This design was run with modified .lib files in place of the original ASAP7 PDK's. Gate delays, capacitances and power were changed (see the excerpt below), so these are not the results of the original ASAP7. The PDK's .lef, .gds and wire RC files are unchanged.

**src/rtl/req_encoder_8to3.sv**
```systemverilog
// Sequential N:log2(N) request encoder: sticky pending bits served one at a time
// through round-robin arbitration and a valid/ready handshake.
module req_encoder_8to3 #(
  parameter int N     = 8,
  parameter int IDX_W = $clog2(N)
) (
  input  logic             clk,
  input  logic             reset_n,
  input  logic             enable,
  input  logic [N-1:0]     req,
  input  logic             out_ready,
  output logic             out_valid,
  output logic [IDX_W-1:0] out_idx,
  output logic [N-1:0]     pending,
  output logic             coalesced
);

  typedef enum logic {
    IDLE  = 1'b0,
    OFFER = 1'b1
  } state_t;

  state_t           state_reg;
  logic [N-1:0]     pending_reg;
  logic [N-1:0]     pending_next;
  logic [N-1:0]     clr;
  logic [N-1:0]     req_in;
  logic [IDX_W-1:0] ptr_reg;
  logic [IDX_W-1:0] out_idx_reg;
  logic [IDX_W-1:0] offset;
  logic [IDX_W-1:0] winner;
  logic             out_valid_reg;
  logic             coalesced_reg;
  logic             coalesced_next;
  logic             hs;
  logic [2*N-1:0]   doubled;
  logic [N-1:0]     rotated;

  assign hs = out_valid_reg & out_ready;

  generate
    for (genvar gi = 0; gi < N; gi++) begin : g_clr
      assign clr[gi] = hs && (out_idx_reg == IDX_W'(gi));
    end
  endgenerate

  // Set is OR-ed in after the clear, so a same-cycle re-request survives the handshake.
  assign req_in         = enable ? req : '0;
  assign pending_next   = (pending_reg & ~clr) | req_in;
  assign coalesced_next = |(req_in & pending_reg & ~clr);

  // Rotate pending so bit 0 is the pointer position, then take the lowest set bit.
  assign doubled = {pending_reg, pending_reg};
  assign rotated = doubled[ptr_reg +: N];

  always_comb begin
    offset = '0;
    for (int k = N - 1; k >= 0; k--) begin
      if (rotated[k]) offset = IDX_W'(k);
    end
  end

  // N is a power of two, so the IDX_W-bit sum wraps modulo N for free.
  assign winner = ptr_reg + offset;

  always_ff @(posedge clk or negedge reset_n) begin
    if (!reset_n) begin
      state_reg     <= IDLE;
      pending_reg   <= '0;
      ptr_reg       <= '0;
      out_idx_reg   <= '0;
      out_valid_reg <= 1'b0;
      coalesced_reg <= 1'b0;
    end else begin
      pending_reg   <= pending_next;
      coalesced_reg <= coalesced_next;
      case (state_reg)
        IDLE: begin
          if (|pending_reg) begin
            out_idx_reg   <= winner;
            out_valid_reg <= 1'b1;
            state_reg     <= OFFER;
          end
        end
        OFFER: begin
          if (hs) begin
            ptr_reg       <= out_idx_reg + 1'b1;
            out_valid_reg <= 1'b0;
            state_reg     <= IDLE;
          end
        end
        default: begin
          out_valid_reg <= 1'b0;
          state_reg     <= IDLE;
        end
      endcase
    end
  end

  assign out_valid = out_valid_reg;
  assign out_idx   = out_idx_reg;
  assign pending   = pending_reg;
  assign coalesced = coalesced_reg;

endmodule
```
**config.mk**
```make
export PLATFORM = asap7
export DESIGN_NAME = req_encoder_8to3
export DESIGN_NICKNAME = d
export VERILOG_FILES = /design/src/rtl/req_encoder_8to3.sv
export SDC_FILE = /design/constraint.sdc
export NUM_CORES = 1
export LEC_CHECK = 0
export ABC_AREA = 1
export ABC_CLOCK_PERIOD_IN_PS = 570
export BC_NLDM_LIB_FILES = /design/modified/asap7sc7p5t_AO_RVT_FF_nldm_211120.lib /design/modified/asap7sc7p5t_INVBUF_RVT_FF_nldm_220122.lib /design/modified/asap7sc7p5t_OA_RVT_FF_nldm_211120.lib /design/modified/asap7sc7p5t_SIMPLE_RVT_FF_nldm_211120.lib /design/modified/asap7sc7p5t_SEQ_RVT_FF_nldm_220123.lib
export BUFFER_PORTS_ARGS = -buffer_cell BUFx3_ASAP7_75t_R
export CORE_ASPECT_RATIO = 0.5
export CORE_MARGIN = 1
export CORE_UTILIZATION = 40
export CORNER = BC
export DETAILED_ROUTE_END_ITERATION = 16
export SLEW_MARGIN = 20
export SYNTH_ARGS = -nofsm -noshare
export SYNTH_HDL_FRONTEND = slang
export SYNTH_SLANG_ARGS = --single-unit
```
**constraint.sdc**
```tcl
# times in ps, capacitances in fF
create_clock -name clk -period 570 [get_ports clk]
set_input_delay 142.5 -clock clk [delete_from_list [all_inputs] [get_ports clk]]
set_output_delay 142.5 -clock clk [all_outputs]
set_load 2 [all_outputs]
```
**asap7_excerpts/config.mk**
```make
# From asap7/config.mk (excerpt)
# The design's config.mk overrides what is set with ?=.
export DONT_USE_CELLS          = *x1p*_ASAP7* *xp*_ASAP7*
export DONT_USE_CELLS          += SDF* ICG*
export IO_PLACER_H             ?= M4
export IO_PLACER_V             ?= M5
export PLACE_DENSITY ?= 0.60
export MIN_ROUTING_LAYER       ?= M2
export MIN_CLK_ROUTING_LAYER   ?= M4
export MAX_ROUTING_LAYER       ?= M7
```
**asap7_excerpts/tech.lef**
```lef
# From asap7/lef/asap7_tech_1x_201209.lef (excerpt)
LAYER M1
  TYPE ROUTING ;
  DIRECTION VERTICAL ;
  PITCH 0.036 ;
  WIDTH 0.018 ;
END M1
LAYER M2
  TYPE ROUTING ;
  DIRECTION HORIZONTAL ;
  WIDTH 0.018 ;
  PITCH 0.045 0.036 ;
END M2
LAYER M3
  TYPE ROUTING ;
  DIRECTION VERTICAL ;
  PITCH 0.036 ;
  WIDTH 0.018 ;
END M3
LAYER M4
  TYPE ROUTING ;
  DIRECTION HORIZONTAL ;
  PITCH 0.048 ;
  WIDTH 0.024 ;
END M4
LAYER M5
  TYPE ROUTING ;
  DIRECTION VERTICAL ;
  PITCH 0.048 ;
  WIDTH 0.024 ;
END M5
LAYER M6
  TYPE ROUTING ;
  DIRECTION HORIZONTAL ;
  PITCH 0.064 ;
  WIDTH 0.032 ;
END M6
LAYER M7
  TYPE ROUTING ;
  DIRECTION VERTICAL ;
  PITCH 0.064 ;
  WIDTH 0.032 ;
  TYPE ROUTING ;
  DIRECTION VERTICAL ;
END M7
# From asap7/lef/asap7sc7p5t_28_R_1x_220121a.lef (excerpt)
SITE asap7sc7p5t
  CLASS CORE ;
  SIZE 0.054 BY 0.270 ;
END asap7sc7p5t
```
**asap7_excerpts/setRC.tcl**
```tcl
# From asap7/setRC.tcl (excerpt)
# Resistance in kohm and capacitance in fF, per um of wire. Final timing uses extracted values instead.
set_layer_rc -layer M2 -resistance 4.62311E-02 -capacitance 1.84542E-01
set_layer_rc -layer M3 -resistance 3.63251E-02 -capacitance 1.53955E-01
set_layer_rc -layer M4 -resistance 2.03083E-02 -capacitance 1.89434E-01
set_layer_rc -layer M5 -resistance 1.93005E-02 -capacitance 1.71593E-01
set_layer_rc -layer M6 -resistance 1.18619E-02 -capacitance 1.76146E-01
set_layer_rc -layer M7 -resistance 1.25311E-02 -capacitance 1.47030E-01
set_wire_rc -signal -resistance 3.23151E-02 -capacitance 1.73323E-01
set_wire_rc -clock -resistance 5.13971E-02 -capacitance 1.44549E-01
```
**asap7_excerpts/modified/cells.lib**
```liberty
/* Modified .lib (not the original ASAP7 values) */
/* An excerpt, not the whole library; the values are the modified ones that the flow read. Cells:
   for some kinds of gate, the type with the most total area after synthesis of run 1. It also
   covers part of the worst setup path after layout of run 1. Some of that path's arcs have their
   delay table, with only the index points near the path's slews and loads. Of an arc's conditions,
   only those that set its delay on the path are kept. Further tables are examples, with their first
   few index points only. All files have the units and conditions of the first. Everything else is
   left out. */
/* /design/modified/asap7sc7p5t_AO_RVT_FF_nldm_211120.lib (modified) */
library (asap7sc7p5t_AO_RVT_FF_nldm_211120) {
  delay_model : table_lookup;
  capacitive_load_unit (1,ff);
  leakage_power_unit : "1pW";
  time_unit : "1ps";
  voltage_unit : "1V";
  nom_voltage : 0.77;
  lu_table_template (delay_template_7x7_x1) {
    variable_1 : input_net_transition;
    variable_2 : total_output_net_capacitance;
  }
  cell (AOI21x1_ASAP7_75t_R) {
    area : 0.11664;
    leakage_power () {
      value : 86.4481;
    }
    pin (Y) {
      direction : output;
      function : "(!A1 * !B) + (!A2 * !B)";
      timing () {
        related_pin : "A2";
        timing_sense : negative_unate;
        timing_type : combinational;
        cell_fall (delay_template_7x7_x1) {
          index_1 ("10, 20, 40");
          index_2 ("0.72, 1.44, 2.88");
          values ( \
            "10.5323, 12.9391, 17.4083", \
            "12.5506, 15.2713, 20.228", \
            "15.242, 18.6674, 24.4307" \
          );
        }
      }
    }
    pin (A1) {
      direction : input;
      capacitance : 1.04142;
    }
    pin (A2) {
      direction : input;
      capacitance : 0.915407;
    }
    pin (B) {
      direction : input;
      capacitance : 1.04296;
    }
  }
}
/* /design/modified/asap7sc7p5t_INVBUF_RVT_FF_nldm_220122.lib (modified) */
library (asap7sc7p5t_INVBUF_RVT_FF_nldm_211120) {
  lu_table_template (delay_template_7x7_x1) {
    variable_1 : input_net_transition;
    variable_2 : total_output_net_capacitance;
  }
  power_lut_template (power_template_7x7_x1) {
    variable_1 : input_transition_time;
    variable_2 : total_output_net_capacitance;
  }
  cell (BUFx12f_ASAP7_75t_R) {
    area : 0.26244;
    leakage_power () {
      value : 490.548;
    }
    pin (Y) {
      direction : output;
      function : "A";
      timing () {
        related_pin : "A";
        timing_sense : positive_unate;
        timing_type : combinational;
        cell_rise (delay_template_7x7_x1) {
          index_1 ("5, 10");
          index_2 ("5.76, 11.52, 23.04");
          values ( \
            "12.0049, 13.9015, 17.1807", \
            "13.5559, 15.4483, 18.7247" \
          );
        }
      }
    }
    pin (A) {
      direction : input;
      capacitance : 2.57573;
    }
  }
  cell (INVx1_ASAP7_75t_R) {
    area : 0.04374;
    leakage_power () {
      value : 47.6197;
    }
    pin (Y) {
      direction : output;
      function : "!A";
      internal_power () {
        related_pin : "A";
        rise_power (power_template_7x7_x1) {
          index_1 ("5, 10, 20");
          index_2 ("0.72, 1.44, 2.88");
          values ( \
            "0.145186, 0.149528, 0.153091", \
            "0.139789, 0.142403, 0.145047", \
            "0.141674, 0.142695, 0.143547" \
          );
        }
      }
    }
    pin (A) {
      direction : input;
      capacitance : 0.533298;
    }
  }
  cell (INVx2_ASAP7_75t_R) {
    area : 0.05832;
    pin (Y) {
      direction : output;
      function : "!A";
      timing () {
        related_pin : "A";
        timing_sense : negative_unate;
        timing_type : combinational;
        cell_rise (delay_template_7x7_x1) {
          index_1 ("20, 40, 80");
          index_2 ("1.44, 2.88");
          values ( \
            "8.6719, 11.826", \
            "11.5269, 15.6987", \
            "15.4796, 21.1724" \
          );
        }
      }
    }
    pin (A) {
      direction : input;
      capacitance : 1.02995;
    }
  }
}
/* /design/modified/asap7sc7p5t_OA_RVT_FF_nldm_211120.lib (modified) */
library (asap7sc7p5t_OA_RVT_FF_nldm_211120) {
  lu_table_template (delay_template_7x7_x1) {
    variable_1 : input_net_transition;
    variable_2 : total_output_net_capacitance;
  }
  cell (OA21x2_ASAP7_75t_R) {
    area : 0.10206;
    leakage_power () {
      value : 155.095;
    }
    pin (Y) {
      direction : output;
      function : "(A1 * B) + (A2 * B)";
      timing () {
        related_pin : "A1";
        timing_sense : positive_unate;
        timing_type : combinational;
        cell_rise (delay_template_7x7_x1) {
          index_1 ("5, 10");
          index_2 ("1.44, 2.88, 5.76");
          values ( \
            "27.773, 32.2666, 39.9638", \
            "30.3681, 34.8628, 42.554" \
          );
        }
      }
    }
    pin (A1) {
      direction : input;
      capacitance : 0.624541;
    }
    pin (A2) {
      direction : input;
      capacitance : 0.654975;
    }
    pin (B) {
      direction : input;
      capacitance : 0.642684;
    }
  }
}
/* /design/modified/asap7sc7p5t_SIMPLE_RVT_FF_nldm_211120.lib (modified) */
library (asap7sc7p5t_SIMPLE_RVT_FF_nldm_250407) {
  lu_table_template (delay_template_7x7) {
    variable_1 : input_net_transition;
    variable_2 : total_output_net_capacitance;
  }
  power_lut_template (power_template_7x7) {
    variable_1 : input_transition_time;
    variable_2 : total_output_net_capacitance;
  }
  cell (AND2x2_ASAP7_75t_R) {
    area : 0.08748;
    pin (Y) {
      direction : output;
      function : "(A * B)";
      timing () {
        related_pin : "A";
        timing_sense : positive_unate;
        timing_type : combinational;
        cell_fall (delay_template_7x7) {
          index_1 ("5, 10, 20");
          index_2 ("1.44, 2.88");
          values ( \
            "22.0355, 25.3972", \
            "24.5698, 27.9317", \
            "29.5254, 32.8889" \
          );
        }
      }
    }
    pin (A) {
      direction : input;
      capacitance : 0.390214;
    }
    pin (B) {
      direction : input;
      capacitance : 0.398138;
    }
  }
  cell (AND3x1_ASAP7_75t_R) {
    area : 0.08748;
    cell_leakage_power : 114.778;
    leakage_power () {
      value : 114.778;
    }
    pin (Y) {
      direction : output;
      function : "(A * B * C)";
    }
    pin (A) {
      direction : input;
      capacitance : 0.450792;
    }
    pin (B) {
      direction : input;
      capacitance : 0.422588;
    }
    pin (C) {
      direction : input;
      capacitance : 0.445338;
    }
  }
  cell (FAx1_ASAP7_75t_R) {
    area : 0.20412;
    cell_leakage_power : 151.247;
    leakage_power () {
      value : 151.247;
    }
    pin (CON) {
      direction : output;
      function : "(!A * !B) + (!A * !CI) + (!B * !CI)";
      timing () {
        related_pin : "CI";
        timing_sense : negative_unate;
        timing_type : combinational;
        when : "(!A * B)";
        cell_rise (delay_template_7x7) {
          index_1 ("5, 10, 20");
          index_2 ("0.72, 1.44");
          values ( \
            "13.0706, 16.8363", \
            "14.4532, 18.2433", \
            "17.4424, 21.2155" \
          );
        }
      }
    }
    pin (SN) {
      direction : output;
      function : "(A * B * !CI) + (A * !B * CI) + (!A * B * CI) + (!A * !B * !CI)";
    }
    pin (A) {
      direction : input;
      capacitance : 1.65506;
    }
    pin (B) {
      direction : input;
      capacitance : 1.816;
    }
    pin (CI) {
      direction : input;
      capacitance : 1.33754;
    }
  }
  cell (NAND2x1_ASAP7_75t_R) {
    area : 0.08748;
    cell_leakage_power : 132.901;
    leakage_power () {
      value : 132.901;
    }
    pin (Y) {
      direction : output;
      function : "(!A) + (!B)";
      timing () {
        related_pin : "A";
        timing_sense : negative_unate;
        timing_type : combinational;
        cell_rise (delay_template_7x7) {
          index_1 ("5, 10");
          index_2 ("0.72, 1.44");
          values ( \
            "11.3998, 14.3431", \
            "13.8092, 16.7701" \
          );
        }
      }
    }
    pin (A) {
      direction : input;
      capacitance : 0.852394;
    }
    pin (B) {
      direction : input;
      capacitance : 0.853634;
    }
  }
  cell (NOR2x1_ASAP7_75t_R) {
    area : 0.08748;
    cell_leakage_power : 71.5617;
    leakage_power () {
      value : 71.5617;
    }
    pin (Y) {
      direction : output;
      function : "(!A * !B)";
      timing () {
        related_pin : "B";
        timing_sense : negative_unate;
        timing_type : combinational;
        cell_rise (delay_template_7x7) {
          index_1 ("10, 20, 40");
          index_2 ("0.72, 1.44, 2.88, 5.76");
          values ( \
            "7.49777, 9.6187, 13.5106, 21.1161", \
            "9.30113, 12.1405, 16.6958, 24.339", \
            "11.7171, 15.4079, 21.3558, 30.6919" \
          );
        }
      }
      internal_power () {
        related_pin : "B";
        rise_power (power_template_7x7) {
          index_1 ("5, 10, 20");
          index_2 ("0.72, 1.44, 2.88");
          values ( \
            "0.489533, 0.500846, 0.509945", \
            "0.476955, 0.486336, 0.4987", \
            "0.474732, 0.479492, 0.487377" \
          );
        }
      }
    }
    pin (A) {
      direction : input;
      capacitance : 1.12212;
    }
    pin (B) {
      direction : input;
      capacitance : 1.13732;
    }
  }
  cell (OR4x1_ASAP7_75t_R) {
    area : 0.10206;
    cell_leakage_power : 64.8756;
    leakage_power () {
      value : 64.8756;
    }
    pin (Y) {
      direction : output;
      function : "(A) + (B) + (C) + (D)";
      timing () {
        related_pin : "A";
        timing_sense : positive_unate;
        timing_type : combinational;
        cell_rise (delay_template_7x7) {
          index_1 ("5, 10");
          index_2 ("0.72, 1.44");
          values ( \
            "16.2113, 19.5584", \
            "18.5276, 21.8788" \
          );
        }
      }
    }
    pin (A) {
      direction : input;
      capacitance : 0.643791;
    }
    pin (B) {
      direction : input;
      capacitance : 0.601372;
    }
    pin (C) {
      direction : input;
      capacitance : 0.600087;
    }
    pin (D) {
      direction : input;
      capacitance : 0.617834;
    }
  }
  cell (TIEHIx1_ASAP7_75t_R) {
    area : 0.04374;
    cell_leakage_power : 1.22808;
    leakage_power () {
      value : 1.22808;
    }
    pin (H) {
      direction : output;
      function : "1";
    }
  }
  cell (XOR2x1_ASAP7_75t_R) {
    area : 0.17496;
    cell_leakage_power : 290.387;
    leakage_power () {
      value : 290.387;
    }
    pin (Y) {
      direction : output;
      function : "(A * !B) + (!A * B)";
      timing () {
        related_pin : "B";
        timing_sense : positive_unate;
        timing_type : combinational;
        when : "!A";
        cell_rise (delay_template_7x7) {
          index_1 ("10, 20, 40");
          index_2 ("0.72, 1.44");
          values ( \
            "18.0318, 20.383", \
            "20.3774, 22.8194", \
            "23.9354, 26.3583" \
          );
        }
      }
    }
    pin (A) {
      direction : input;
      capacitance : 1.29234;
    }
    pin (B) {
      direction : input;
      capacitance : 1.28966;
    }
  }
}
/* /design/modified/asap7sc7p5t_SEQ_RVT_FF_nldm_220123.lib (modified) */
library (asap7sc7p5t_SEQ_RVT_FF_nldm_220123) {
  lu_table_template (delay_template_7x7) {
    variable_1 : input_net_transition;
    variable_2 : total_output_net_capacitance;
  }
  power_lut_template (passive_power_template_7x1) {
    variable_1 : input_transition_time;
  }
  cell (DFFASRHQNx1_ASAP7_75t_R) {
    area : 0.37908;
    leakage_power () {
      value : 375.622;
    }
    pin (QN) {
      direction : output;
      function : "IQN";
      timing () {
        related_pin : "CLK";
        timing_sense : non_unate;
        timing_type : rising_edge;
        cell_fall (delay_template_7x7) {
          index_1 ("5, 10, 20");
          index_2 ("2.88, 5.76, 11.52, 23.04");
          values ( \
            "76.6808, 92.4794, 117.958, 163.44", \
            "79.203, 94.9968, 120.475, 165.917", \
            "83.8025, 99.5972, 125.07, 170.504" \
          );
        }
      }
    }
    pin (CLK) {
      direction : input;
      capacitance : 0.442774;
      internal_power () {
        when : "(!D * !RESETN * !SETN * !QN)";
        rise_power (passive_power_template_7x1) {
          index_1 ("5, 10, 20");
          values ( \
            "0.4014, 0.395592, 0.389966" \
          );
        }
      }
    }
    pin (D) {
      direction : input;
      capacitance : 0.548618;
    }
    pin (RESETN) {
      direction : input;
      capacitance : 0.70656;
    }
    pin (SETN) {
      direction : input;
      capacitance : 1.02472;
    }
    ff (IQN,IQNN) {
      clear : "!SETN";
      clocked_on : "CLK";
      next_state : "!D";
      preset : "!RESETN";
    }
  }
}
```
# results with the modified .lib
* Yosys cells after proc, flatten, opt, wreduce, memory -nomap -nowiden
Cells that the tools add are included.
Cells by class: $add $sub $neg 2, equality and inequality tests 9, shift-type cells 1, multiplexer cells 15, bitwise operators 7, reductions and logical operators 14
Operators by type and width (count):
- 8-bit AND | 3
- 3-bit two-way mux | 8
- 8-bit OR reduction | 2
- 16-bit by 4-bit variable part select with 8-bit output | 1
- 3-bit equality test (second input constant) | 4
- 1-bit logical AND | 8
- 8-bit two-way mux | 1
- 8-bit inverter | 1
- 8-bit bitwise OR | 1
- 3-bit by 2-bit equality test with 1-bit output (second input constant) | 2
- 2-bit AND reduction | 3
- 1-bit two-way mux | 4
- 1-bit one-hot mux with 2 select lines | 2
- 3-bit by 1-bit adder with 3-bit output (second input constant) | 1
- 3-bit adder | 1
- 3-bit by 1-bit equality test with 1-bit output (second input constant) | 1
- 3-bit logical NOT | 1
- 2-bit by 1-bit != test with 1-bit output (second input constant) | 1
- 2-bit != test (second input constant) | 1
- 1-bit AND | 1
- 1-bit inverter | 1
Storage, ports and cells: register bits 17, bits of input ports 12, output and inout port bits 13

* Depth between registers and ports, before layout
Gate-level depths: netlist of run 1.
depth in word-level cells 10, depth in mapped cells 19, mapped depth without buffers 19

* Worst setup path after synthesis of run 1
Ideal clock, no wire load.
path type flip-flop to flip-flop, start point reg ptr_reg[0], end point reg out_idx_reg[2], in the netlist out_idx[2], setup time 24.2 ps, data arrival time 366.4 ps, required time 545.8 ps, slack 179.4 ps, stages on the path, launching flop included 19, cell sequence DFFASRHQNx1 > INVx5 > NOR2x1 > NOR3x1 > NOR3x1 > NOR2x1 > NOR2x1 > NOR2x1 > NOR2x1 > NOR2x1 > NOR2x1 > NOR2x1 > NOR2x1 > AND2x2 > FAx1 > XOR2x2 > XOR2x1 > AOI21x1 > INVx2
Between the ends: longest elaborated chain between the ends 10
RTL lines:
- start: declaration | RTL line 28 | logic [IDX_W-1:0] ptr_reg;
- start signal: assignment | RTL line 87 | ptr_reg <= out_idx_reg + 1'b1;
- 16-bit by 4-bit variable part select with 8-bit output | RTL line 54 | assign rotated = doubled[ptr_reg +: N];
- 3-bit two-way mux (8 in a row) | RTL line 59 | if (rotated[k]) offset = IDX_W'(k);
- 3-bit adder * | RTL line 64 | assign winner = ptr_reg + offset;
- end signal: assignment | RTL line 80 | out_idx_reg <= winner;
- end: declaration | RTL line 29 | logic [IDX_W-1:0] out_idx_reg;
Every way passes the cells marked *; elsewhere a longest branch is shown, timed or not. A chain may end at the register's enable or synchronous reset.

* Worst setup path after layout of run 1
start point reg ptr_reg[2], end point reg out_idx_reg[2], in the netlist out_idx[2]
The elaborated chain is that of the path after synthesis.

* The excerpt's cells in the synthesized netlist of run 1
Instances and area:
- DFFASRHQNx1 | count 17, area of all instances 6.444 sq um
- NOR2x1 | count 45, area of all instances 3.937 sq um
- INVx1 | count 31, area of all instances 1.356 sq um
- AOI21x1 | count 11, area of all instances 1.283 sq um
- AND3x1 | count 11, area of all instances 0.962 sq um
- OA21x2 | count 9, area of all instances 0.919 sq um
- NAND2x1 | count 8, area of all instances 0.700 sq um
- BUFx12f | count 2, area of all instances 0.525 sq um
- AND2x2 | count 4, area of all instances 0.350 sq um
- FAx1 | count 1, area of all instances 0.204 sq um
- OR4x1 | count 2, area of all instances 0.204 sq um
- XOR2x1 | count 1, area of all instances 0.175 sq um
- INVx2 | count 1, area of all instances 0.058 sq um
- TIEHIx1 | count 1, area of all instances 0.044 sq um
- other types (14) | count 50, area of all instances 6.648 sq um
- total | count 194, area of all instances 23.809 sq um

* Cell delays on the worst setup path of the routed design of run 1
Extracted parasitics: loads include the wires, and delays are computed at the effective capacitance, not at the whole load.
Launch: path type flip-flop to flip-flop, clock arrival at the launching flip-flop 38.4 ps
Arc by arc:
- DFFASRHQNx1 | timing arc CLK to QN, edges rise to fall, wire delay to the input 0.0 ps, input slew 15.7 ps, load 8.36 fF, arc delay 108.2 ps, arrival at the output 146.6 ps
- INVx1 | timing arc A to Y, edges fall to rise, wire delay to the input 0.5 ps, input slew 91.2 ps, load 11.34 fF, arc delay 63.4 ps, arrival at the output 210.5 ps
- NOR3x1 | timing arc C to Y, edges rise to fall, wire delay to the input 3.7 ps, input slew 91.7 ps, load 1.19 fF, arc delay 28.2 ps, arrival at the output 242.5 ps
- NOR2x1 | timing arc A to Y, edges fall to rise, wire delay to the input 0.1 ps, input slew 29.7 ps, load 2.63 fF, arc delay 17.4 ps, arrival at the output 259.9 ps
- NOR2x1 | timing arc A to Y, edges rise to fall, wire delay to the input 0.2 ps, input slew 24.3 ps, load 1.22 fF, arc delay 13.4 ps, arrival at the output 273.5 ps
- NOR2x1 | timing arc B to Y, edges fall to rise, wire delay to the input 0.1 ps, input slew 14.3 ps, load 1.23 fF, arc delay 10.0 ps, arrival at the output 283.5 ps
- NOR2x1 | timing arc B to Y, edges rise to fall, wire delay to the input 0.1 ps, input slew 12.7 ps, load 1.18 fF, arc delay 9.1 ps, arrival at the output 292.7 ps
- NOR2x1 | timing arc B to Y, edges fall to rise, wire delay to the input 0.1 ps, input slew 12.8 ps, load 1.26 fF, arc delay 9.7 ps, arrival at the output 302.5 ps
- NOR2x1 | timing arc B to Y, edges rise to fall, wire delay to the input 0.1 ps, input slew 13.9 ps, load 1.23 fF, arc delay 9.5 ps, arrival at the output 312.1 ps
- NOR2x1 | timing arc B to Y, edges fall to rise, wire delay to the input 0.1 ps, input slew 13.4 ps, load 2.86 fF, arc delay 14.4 ps, arrival at the output 326.6 ps
- NOR2x1 | timing arc B to Y, edges rise to fall, wire delay to the input 0.3 ps, input slew 22.7 ps, load 1.66 fF, arc delay 12.7 ps, arrival at the output 339.6 ps
- AND2x2 | timing arc A to Y, edges fall to fall, wire delay to the input 0.1 ps, input slew 16.7 ps, load 1.37 fF, arc delay 27.7 ps, arrival at the output 367.3 ps
- FAx1 | timing arc CI to CON, edges fall to rise, wire delay to the input 0.1 ps, input slew 11.0 ps, load 0.85 fF, arc delay 15.4 ps, arrival at the output 382.8 ps
- XOR2x2 | timing arc B to Y, edges rise to rise, wire delay to the input 0.0 ps, input slew 29.0 ps, load 1.37 fF, arc delay 36.8 ps, arrival at the output 419.7 ps
- XOR2x1 | timing arc B to Y, edges rise to rise, wire delay to the input 0.1 ps, input slew 12.4 ps, load 1.17 fF, arc delay 20.0 ps, arrival at the output 439.8 ps
- AOI21x1 | timing arc A2 to Y, edges rise to fall, wire delay to the input 0.1 ps, input slew 16.8 ps, load 1.14 fF, arc delay 13.4 ps, arrival at the output 453.4 ps
- INVx2 | timing arc A to Y, edges fall to rise, wire delay to the input 0.1 ps, input slew 21.2 ps, load 0.61 fF, arc delay 7.0 ps, arrival at the output 460.4 ps
End of the path: data arrival time 460.5 ps, required time 588.4 ps, slack 127.9 ps

# results with the modified .lib
==> out/qor.csv, run 1 <==
metric;value;unit
status;completed;
grt.overflow.total;0;
maxCapViolations;0;
seq_area_frac_synth;27.1;%
period_minus_slack;442;ps
fp.dieH;7.46;µm
setup_viol;0;
synthCells;194;
place.gp.congestion;0.523;
core;55.7;µm²
synth_cell_type_count;28;
grtUsageTotal;5.69;%
slew_headroom;60.1;%
cp_max_fo;11;
rsz0062_at_grt;false;
fmax;2260;MHz
die_x;12.9;µm
fin_crit_sh;77.6;%
cts_hold_buffers;0;
cp_data_required_time;588;ps
clock-sinks;17;
path_class;reg2reg;
fillers;323;
rows;19;
drt_iter0_drc;22;
r2r-end;out_idx[2]$_DFFE_PN0P_;
cts_tree;built;
dpl.hpwl;374;µm
vias;1633;
grt_pass1_wl;722;µm
worst_ep_arrival_time;460;ps
r2r_cells;16;
h-tree-depth;1;
die_area;96.2;µm²
detail-route-antenna-nets;0;
synth_warnings;1;
layout_common_cells;45 x NOR2x1, 31 x INVx1, 26 x BUFx3;
cp-end-kind;flip-flop;
postCtsSetupRepairBufs;0;
min_from;ptr_reg[0]$_DFFE_PN0P_;
clock_path_buffers;2;
skew;2.03;ps
ir_worst_vdd;0.00679;V
clk_latency;39;ps
regArea;6.44;µm²
drive_above_1_share;26.1;%
syn2layout_area_growth;15.2;%
power.density;18300;nW/µm²
initial_core_util;42.8;%
syn-cell-area;23.8;µm²
min_path_cells;3;
ios;25;
r2r_slack;128;ps
antenna_cells;0;
dr.pass1.iters;2;
drt-total-wl;428;µm
final_max_slew_viol_count;0;
leakage;0.0223;µW
critPathLaunchType;flip-flop;
cts_resized;0;
clkTransAtPathRegs;16;ps
final_common_cell;NOR2x1;
worst_slew_pin_slew;128;ps
whs_endpoint;out_idx[0]$_DFFE_PN0P_;
viasPerCell;6.00;
grt_pass1_vias;1589;
min_path_type;reg2reg;
fin_nets;248;
avgSynthCellArea;0.123;µm²
hold_violations;0;
drc;0;
rr_startpoint;ptr_reg[2]$_DFFE_PN0P_;
finalSetupTns;0;ps
multi_input_area;14.8;µm²
cts_root_buffer;BUFx4;
numCtsBuffers;3;
largest_reg_flops;8;
grt_max_degree;18;
synth_seq_cells;17;
total_power;501;µW
wire_per_inst;1.57;µm
numPortBuffers;24;
-- worst max-delay path, stage by stage, from the launching register on --
cell and delay [ps]:
DFFASRHQNx1 108, INVx1 63, NOR3x1 28, NOR2x1 17
NOR2x1 13, NOR2x1 10, NOR2x1 9, NOR2x1 10
NOR2x1 9, NOR2x1 14, NOR2x1 13, AND2x2 28
FAx1 15, XOR2x2 37, XOR2x1 20, AOI21x1 13
INVx2 7
-- kinds of logic after synthesis --
logic type	share of synthesized area, %
AO/OA/AOI/OAI	14.0
XOR/XNOR	1.41
adder cells (fa/ha/maj)	0.857
buffers and inverters	10.4
flip-flops	27.1
other	0.184
AND/OR/NAND/NOR	46.1
-- power breakdown --
part / total (µW) / switching, µW / internal, µW
combinational: 348 / 211 / 138
sequential: 125 / 33.8 / 90.7
clock: 28.5 / 14.6 / 13.9
-- through the flow --
step | util [%] | setup slack [ps] | cells | hold slack (ps) | area (µm²)
2_1_floorplan | - | 179 | 210 | 79.2 | 24.5
3_3_place_gp | 48.6 | 132 | 268 | 81.0 | 27.0
3_5_place_dp | 48.6 | 130 | 268 | 78.9 | 27.0
4_1_cts | 49.3 | 126 | 272 | 76.9 | 27.4
5_1_grt | 49.3 | 110 | 272 | 80.4 | 27.4
6_report | 49.3 | 128 | 272 | 78.0 | 27.4
-- cell usage after synthesis, drive strengths merged --
| cell | number | area [µm²] |
|---|---|---|
| AND3 | 11 | 0.962 |
| OA21 | 9 | 0.919 |
| OAI21 | 3 | 0.350 |
| OA22 | 1 | 0.146 |
| OR2 | 1 | 0.0875 |
| FA | 1 | 0.204 |
| AND4 | 1 | 0.102 |
| BUF | 6 | 0.846 |
| TIEHI | 1 | 0.0437 |
| NOR3 | 19 | 3.05 |
| OR4 | 2 | 0.204 |
| DFFASRHQN | 17 | 6.44 |
| AND5 | 1 | 0.117 |
| XOR2 | 2 | 0.335 |
| INV | 34 | 1.63 |
| AND2 | 4 | 0.350 |
| NAND2 | 8 | 0.700 |
| NOR2 | 55 | 5.39 |
| AOI21 | 11 | 1.28 |
| AO21 | 7 | 0.642 |
-- worst max path at each step --
stage	slack [ps]	cells after the start	from	end
2_1_floorplan	179	18	ptr_reg[0]$_DFFE_PN0P_	out_idx[2]$_DFFE_PN0P_
3_3_place_gp	132	16	ptr_reg[2]$_DFFE_PN0P_	out_idx[2]$_DFFE_PN0P_
3_5_place_dp	130	16	ptr_reg[2]$_DFFE_PN0P_	out_idx[2]$_DFFE_PN0P_
4_1_cts	126	16	ptr_reg[2]$_DFFE_PN0P_	out_idx[2]$_DFFE_PN0P_
5_1_grt	110	16	ptr_reg[2]$_DFFE_PN0P_	out_idx[2]$_DFFE_PN0P_
6_report	128	16	ptr_reg[2]$_DFFE_PN0P_	out_idx[2]$_DFFE_PN0P_
-- area by class of cell --
cell class / instances / share of cell area (%)
Clock buffer: 3 / 1.12
Clock inverter: 1 / 0.319
Inverter: 34 / 5.95
Multi-Input combinational cell: 136 / 54.1
Sequential cell: 17 / 23.5
Tap cell: 38 / 4.04
Tie cell: 17 / 2.71
Timing Repair Buffer: 26 / 8.29
-- routing by layer --
metal / track usage (%) / wire length, µm / vias up
M7: 0 / 0 / -
M4: 1.58 / 22 / 22
M1: - / - / 670
M2: 13.8 / 195 / 875
M3: 11.0 / 197 / 66
M6: 0 / 0 / 0
M5: 1.34 / 13 / 0
No activity file was read; power rests on OpenSTA's default activity.
==> inputs of run 2 (changes only) <==
--- a/config.mk
+++ b/config.mk
@@ -5,8 +5,8 @@
 export SDC_FILE = /design/constraint.sdc
 export NUM_CORES = 1
 export LEC_CHECK = 0
-export ABC_AREA = 1
-export ABC_CLOCK_PERIOD_IN_PS = 570
+export ABC_AREA = 0
+export ABC_CLOCK_PERIOD_IN_PS = 456
 export BC_NLDM_LIB_FILES = /design/modified/asap7sc7p5t_AO_RVT_FF_nldm_211120.lib /design/modified/asap7sc7p5t_INVBUF_RVT_FF_nldm_220122.lib /design/modified/asap7sc7p5t_OA_RVT_FF_nldm_211120.lib /design/modified/asap7sc7p5t_SIMPLE_RVT_FF_nldm_211120.lib /design/modified/asap7sc7p5t_SEQ_RVT_FF_nldm_220123.lib
 export BUFFER_PORTS_ARGS = -buffer_cell BUFx3_ASAP7_75t_R
 export CORE_ASPECT_RATIO = 0.5
==> constraint.sdc (replaced) <==
# times in ps, capacitances in fF
create_clock -name clk -period 456 [get_ports clk]
set_input_delay 114 -clock clk [delete_from_list [all_inputs] [get_ports clk]]
set_output_delay 114 -clock clk [all_outputs]
set_load 2 [all_outputs]
# results with the modified .lib
==> out/qor.csv, run 2 <==
metric;value;unit;change
dr.pass1.iters;2;;unchanged
r2r_slack;15;ps;-113 ps
cts_resized;0;;unchanged
finalSetupTns;0;ps;unchanged
grtUsageTotal;6.37;%;+0.68 points
r2r-end;out_idx[2]$_DFFE_PN0P_;;
rsz0062_at_grt;false;;
numCtsBuffers;3;;unchanged
fillers;285;;-12%
internal_power;288;µW;+19%
final_common_cell;BUFx3;;
fin_crit_sh;96.8;%;+19 points
status;completed;;
clk_latency;33;ps;-6 ps
p_clk_share;5.0;%;-0.7 points
seqPwrFrac;24.6;%;-0.2 points
fp.dieH;7.28;µm;-2.4%
crit_buf_inv;1;;-1
setup_viol;0;;unchanged
grt.overflow.total;0;;unchanged
synth_common_cells;18 x OA211x2, 17 x DFFASRHQNx1, 17 x INVx1;;
seq_area_frac_synth;28.9;%;+1.9 points
wire_per_inst;1.86;µm;+18%
yosysMostFrequentCell;OA211x2;;
drt_iter0_drc;46;;+110%
grt_pass1_wl;747;µm;+3.5%
path_class;reg2reg;;
min_path_type;in2async;;
worst_slew_pin_slew;82.0;ps;-45.7 ps
placed_area;26.3;µm²;-2.7%
slowest_stage;DFFASRHQNx1;;
critPathMaxStageDelay;78;ps;-30 ps
dpl.hpwl;387;µm;+3.4%
core;53.7;µm²;-3.5%
cp-end-kind;flip-flop;;
combPwrFrac;70.3;%;+0.8 points
synth_cell_type_count;33;;+18%
drive_above_1_share;40.8;%;+15 points
postCtsSetupRepairBufs;0;;unchanged
detail-route-antenna-nets;0;;unchanged
dp_cells;247;;-7.8%
path_cells;BUFx6f, NAND2x1, OA211x2, OR3x1, AO222x2, AOI21x1, OA211x2, FAx1, XNOR2x2, XNOR2x1, OA21x2;;
r2r_cells;11;;-5
viasPerCell;7.06;;+18%
hold_violations;0;;unchanged
worst_ep_arrival_time;457;ps;-3 ps
drc;0;;unchanged
synth_seq_cells;17;;unchanged
rows;19;;unchanged
syn2layout_area_growth;19.4;%;
final_cell_area;26.6;µm²;-3.1%
initial_core_util;41.4;%;-1.3 points
cts_hold_buffers;0;;unchanged
vias;1773;;+8.6%
yosys-top-cells-area;DFFASRHQNx1 29%, OA211x2 9.4%, AO211x2 6.3%;;
total_power;512;µW;+2.1%
largest_reg_flops;8;;unchanged
place.gp.congestion;0.542;;+3.8%
clock-sinks;17;;unchanged
fin_nets;227;;-8.5%
final_max_slew_viol_count;0;;unchanged
critPathLaunchType;flip-flop;;
fin_cells;251;;-7.7%
layout_common_cells;33 x BUFx3, 18 x INVx1, 18 x OA211x2;;
cp_max_fo;28;;+17
die_area;91.3;µm²;-5.1%
avgSynthCellArea;0.133;µm²;+8.6%
netSwitchingPower;224;µW;-14%
ir_worst_vdd;0.00452;V;-33%
clock_path_buffers;2;;unchanged
crit_family;compound AO/OA/AOI/OAI gates;;
clkTransAtPathRegs;22;ps;+6 ps
power.density;19300;nW/µm²;+5.4%
fmax;2270;MHz;+0.18%
swShare;43.7;%;-7.9 points
skew;3.29;ps;+1.25 ps
h-tree-depth;1;;unchanged
die_x;12.6;µm;-2.8%
crit_path_frequent_cell;OA211x2;;
numPortBuffers;24;;unchanged
leakage;0.0204;µW;-8.6%
antenna_cells;0;;unchanged
slew_headroom;74.4;%;+14 points
cp_data_required_time;472;ps;-117 ps
rr_startpoint;ptr_reg[0]$_DFFE_PN0P_;;
synth_warnings;1;;unchanged
syn-cell-area;22.3;µm²;-6.5%
ios;25;;unchanged
period_minus_slack;441;ps;-0.775 ps
ys_async_sr_fraction;100;%;unchanged
cts_root_buffer;BUFx2;;
cts_tree;built;;
drt-total-wl;467;µm;+9.1%
synthCells;167;;-14%
grt_max_degree;29;;+11
yosys.area.top_type_share;28.9;%;+1.9 points
synth_largest_area_cell;DFFASRHQNx1;;
maxCapViolations;0;;unchanged
grt_pass1_vias;1585;;-0.25%
synth_ff_type;DFFASRHQNx1;;
-- run 2: final cells by class --
class / count / area, µm² / share of cell area (%)
Clock inverter: 1 / 0.0437 / 0.165
Tap cell: 38 / 1.11 / 4.17
Multi-Input combinational cell: 123 / 14.2 / 53.4
Timing Repair Buffer: 34 / 3.03 / 11.4
Inverter: 18 / 0.802 / 3.02
Tie cell: 17 / 0.744 / 2.80
Sequential cell: 17 / 6.44 / 24.2
Clock buffer: 3 / 0.219 / 0.823
-- run 2: kinds of logic after synthesis --
| group | share of synthesized area (%) |
|---|---|
| AO/OA/AOI/OAI | 36.2 |
| XOR/XNOR | 2.23 |
| buffers and inverters | 7.14 |
| flip-flops | 28.9 |
| other | 0.196 |
| adder cells (fa/ha/maj) | 0.917 |
| AND/OR/NAND/NOR | 24.4 |
-- run 2: how the worst max path moves through the flow --
| stage | startpoint | endpoint | slack (ps) | depth (start not counted) |
|---|---|---|---|---|
| floorplan | ptr_reg[0]$_DFFE_PN0P_ | out_idx[2]$_DFFE_PN0P_ | 26 | 11 |
| global placement | ptr_reg[0]$_DFFE_PN0P_ | out_idx[2]$_DFFE_PN0P_ | 23 | 11 |
| detailed placement | ptr_reg[0]$_DFFE_PN0P_ | out_idx[2]$_DFFE_PN0P_ | 21 | 11 |
| CTS | ptr_reg[0]$_DFFE_PN0P_ | out_idx[2]$_DFFE_PN0P_ | 17 | 11 |
| global route | ptr_reg[0]$_DFFE_PN0P_ | out_idx[1]$_DFFE_PN0P_ | 6 | 10 |
| finish | ptr_reg[0]$_DFFE_PN0P_ | out_idx[2]$_DFFE_PN0P_ | 15 | 11 |
-- run 2: per-layer routing --
metal,up-vias,part of all wire (%),global-route usage (%),wire (µm)
M1,689,-,-,-
M2,975,45,16.4,212
M3,92,43,11.4,201
M4,17,8.1,2.01,38
M5,0,3.0,1.17,14
M6,0,0,0,0
M7,-,0,0,0
-- run 2: through the flow --
stage	hold WS, ps	utilization [%]	setup WS, ps
after global routing	60.4	49.5	5.75
final	61.3	49.5	14.7
after CTS	62.0	49.5	17.4
after floorplan	61.6	-	25.6
after global placement	64.2	49.0	22.8
after detailed placement	65.3	49.0	20.9
-- run 2: worst register-to-register path, stage delays in order (launching register included) --
cell and delay (ps):
DFFASRHQNx1 78, BUFx6f 28, NAND2x1 17, OA211x2 58
OR3x1 37, AO222x2 48, AOI21x1 19, OA211x2 43
FAx1 15, XNOR2x2 30, XNOR2x1 19, OA21x2 33
-- run 2: power groups by stage --
stage / logic [µW] / clock network, µW / registers [µW]
2_1_floorplan: 296 / 0 / 130
3_3_place_gp: 359 / 0 / 128
3_5_place_dp: 358 / 0 / 128
4_1_cts: 359 / 26.1 / 126
5_1_grt: 375 / 27.5 / 128
6_report: 360 / 25.8 / 126
==> inputs of run 3 (changes only) <==
--- a/config.mk
+++ b/config.mk
@@ -10,7 +10,7 @@
 export BC_NLDM_LIB_FILES = /design/modified/asap7sc7p5t_AO_RVT_FF_nldm_211120.lib /design/modified/asap7sc7p5t_INVBUF_RVT_FF_nldm_220122.lib /design/modified/asap7sc7p5t_OA_RVT_FF_nldm_211120.lib /design/modified/asap7sc7p5t_SIMPLE_RVT_FF_nldm_211120.lib /design/modified/asap7sc7p5t_SEQ_RVT_FF_nldm_220123.lib
 export BUFFER_PORTS_ARGS = -buffer_cell BUFx3_ASAP7_75t_R
 export CORE_ASPECT_RATIO = 0.5
-export CORE_MARGIN = 1
+export CORE_MARGIN = 0.75
 export CORE_UTILIZATION = 40
 export CORNER = BC
 export DETAILED_ROUTE_END_ITERATION = 16
# results with the modified .lib
==> out/qor.csv, run 3 (synthesis results as in run 2) <==
metric;value;unit;change
cts_tree;built;;
min_path_type;in2async;;
fin_crit_sh;96.2;%;-0.56 points
leakage;0.0202;µW;-0.79%
crit_family;compound AO/OA/AOI/OAI gates;;
period_minus_slack;439;ps;-2.57 ps
critPathLaunchType;flip-flop;;
layout_common_cells;31 x BUFx3, 18 x INVx1, 18 x OA211x2;;
drive_above_1_share;40.3;%;-0.56 points
cp_data_required_time;469;ps;-3 ps
initial_core_util;41.2;%;-0.21 points
antenna_cells;0;;unchanged
fin_nets;225;;-0.88%
crit_buf_inv;1;;unchanged
r2r_cells;11;;unchanged
netSwitchingPower;223;µW;-0.35%
setup_viol;0;;unchanged
dr.pass1.iters;3;;+1
combPwrFrac;69.9;%;-0.4 points
clkTransAtPathRegs;21;ps;about the same
worst_slew_pin_slew;82.0;ps;+0.0343 ps
crit_path_frequent_cell;OA211x2;;
drt_iter0_drc;25;;-46%
p_clk_share;5.1;%;about the same
power.density;19200;nW/µm²;about the same
startpoint;ptr_reg[0]$_DFFE_PN0P_;;
fp.dieH;6.78;µm;-6.9%
dpl.hpwl;387;µm;about the same
grt_pass1_vias;1637;;+3.3%
syn2layout_area_growth;18.6;%;
clock_path_buffers;2;;unchanged
rows;19;;unchanged
r2r_slack;17;ps;+3 ps
cts_hold_buffers;0;;unchanged
finalSetupTns;0;ps;unchanged
grtUsageTotal;7.28;%;+0.91 points
rr_startpoint;ptr_reg[0]$_DFFE_PN0P_;;
die_x;12.1;µm;-4.0%
wire_per_inst;1.81;µm;-2.7%
grt_max_degree;22;;-24%
numPortBuffers;24;;unchanged
grt_pass1_wl;764;µm;+2.3%
place.gp.congestion;0.580;;+7.0%
path_cells;BUFx6f, NAND2x1, OA211x2, OR3x1, AO222x2, AOI21x1, OA211x2, FAx1, XNOR2x2, XNOR2x1, OA21x2;;
wl_m3;200;µm;-0.50%
core;54.0;µm²;+0.52%
h-tree-depth;1;;unchanged
numCtsBuffers;3;;unchanged
path_class;reg2reg;;
ir_worst_vdd;0.00506;V;+12%
worst_ep_arrival_time;452;ps;-5 ps
final_max_slew_viol_count;0;;unchanged
status;completed;;
skew;2.59;ps;-0.701 ps
r2r-end;out_idx[2]$_DFFE_PN0P_;;
maxCapViolations;0;;unchanged
internal_power;285;µW;-0.98%
cts_root_buffer;BUFx2;;
wl_m4;28;µm;-26%
fmax;2280;MHz;+0.59%
cp-end-kind;flip-flop;;
final_core_util;48.9;%;-0.58 points
largest_reg_flops;8;;unchanged
slowest_stage;DFFASRHQNx1;;
drc;0;;unchanged
critPathMaxStageDelay;77;ps;about the same
ios;25;;unchanged
rsz0062_at_grt;false;;
drt-total-wl;451;µm;-3.4%
detail-route-antenna-nets;0;;unchanged
final_common_cell;BUFx3;;
grt.overflow.total;0;;unchanged
postCtsSetupRepairBufs;0;;unchanged
busiest_layer;M2;;
seqPwrFrac;25.0;%;+0.4 points
clock-sinks;17;;unchanged
grt_use_m4;1.50;%;-0.51 points
cp_max_fo;21;;-25%
viasPerCell;7.17;;+1.5%
vias;1785;;+0.68%
hold_violations;0;;unchanged
grt_use_m2;18.6;%;+2.2 points
clk_latency;32;ps;about the same
die_area;81.6;µm²;-11%
fillers;305;;+7.0%
slew_headroom;74.4;%;about the same
swShare;43.9;%;+0.16 points
use_m3;13.5;%;+2.1 points
cts_resized;0;;unchanged
wl_m2;213;µm;+0.47%
## run 3: cell type report
| type | instances | area, µm² | area share (%) |
|---|---|---|---|
| timing repair buffer | 32 | 2.86 | 10.8 |
| tie | 17 | 0.744 | 2.82 |
| tap | 38 | 1.11 | 4.20 |
| clock inverter | 1 | 0.0437 | 0.166 |
| clock buffer | 3 | 0.219 | 0.828 |
| sequential | 17 | 6.44 | 24.4 |
| multi-input combinational | 123 | 14.2 | 53.7 |
| inverter | 18 | 0.802 | 3.04 |
## run 3: per-stage QoR
stage / setup WS (ps) / total power, µW / instance area (µm²) / cells / hold WS [ps]
after floorplan: 25.6 / 426 / 23.0 / 183 / 61.6
after global placement: 25.3 / 483 / 26.1 / 245 / 64.6
after detailed placement: 23.8 / 483 / 26.1 / 245 / 65.7
after CTS: 19.7 / 508 / 26.4 / 249 / 62.8
after global routing: 6.41 / 531 / 26.4 / 249 / 61.4
final: 17.3 / 508 / 26.4 / 249 / 62.2
## run 3: worst max path at each step
stage | to | slack [ps] | cells after the start
after floorplan | out_idx[2]$_DFFE_PN0P_ | 26 | 11
after global placement | out_idx[2]$_DFFE_PN0P_ | 25 | 11
after detailed placement | out_idx[2]$_DFFE_PN0P_ | 24 | 11
after CTS | out_idx[2]$_DFFE_PN0P_ | 20 | 11
after global routing | out_idx[2]$_DFFE_PN0P_ | 6 | 11
final | out_idx[2]$_DFFE_PN0P_ | 17 | 11
## run 3: worst register-to-register path, delay by kind of cell (launching register included)
family | cells | stage delay [ps]
DFF | 1 | 77
buffers and inverters | 1 | 25
xor gates and xnor gates | 2 | 49
AOI/OAI and AO/OA | 5 | 201
adders and majority gates | 1 | 15
and+or+nand+nor | 2 | 53
## run 3: routing by layer
| layer | part of all wire [%] | vias to the layer above |
|---|---|---|
| M1 | - | 686 |
| M4 | 6.2 | 17 |
| M2 | 47 | 991 |
| M5 | 1.8 | 0 |
| M6 | 0 | 0 |
| M7 | 0 | - |
| M3 | 44 | 91 |
## run 3: power groups by stage
stage,registers [µW],logic [µW],clock network [µW]
2_1_floorplan,130,296,0
3_3_place_gp,129,354,0
3_5_place_dp,129,354,0
4_1_cts,127,355,25.8
5_1_grt,128,375,28.1
6_report,127,355,25.9
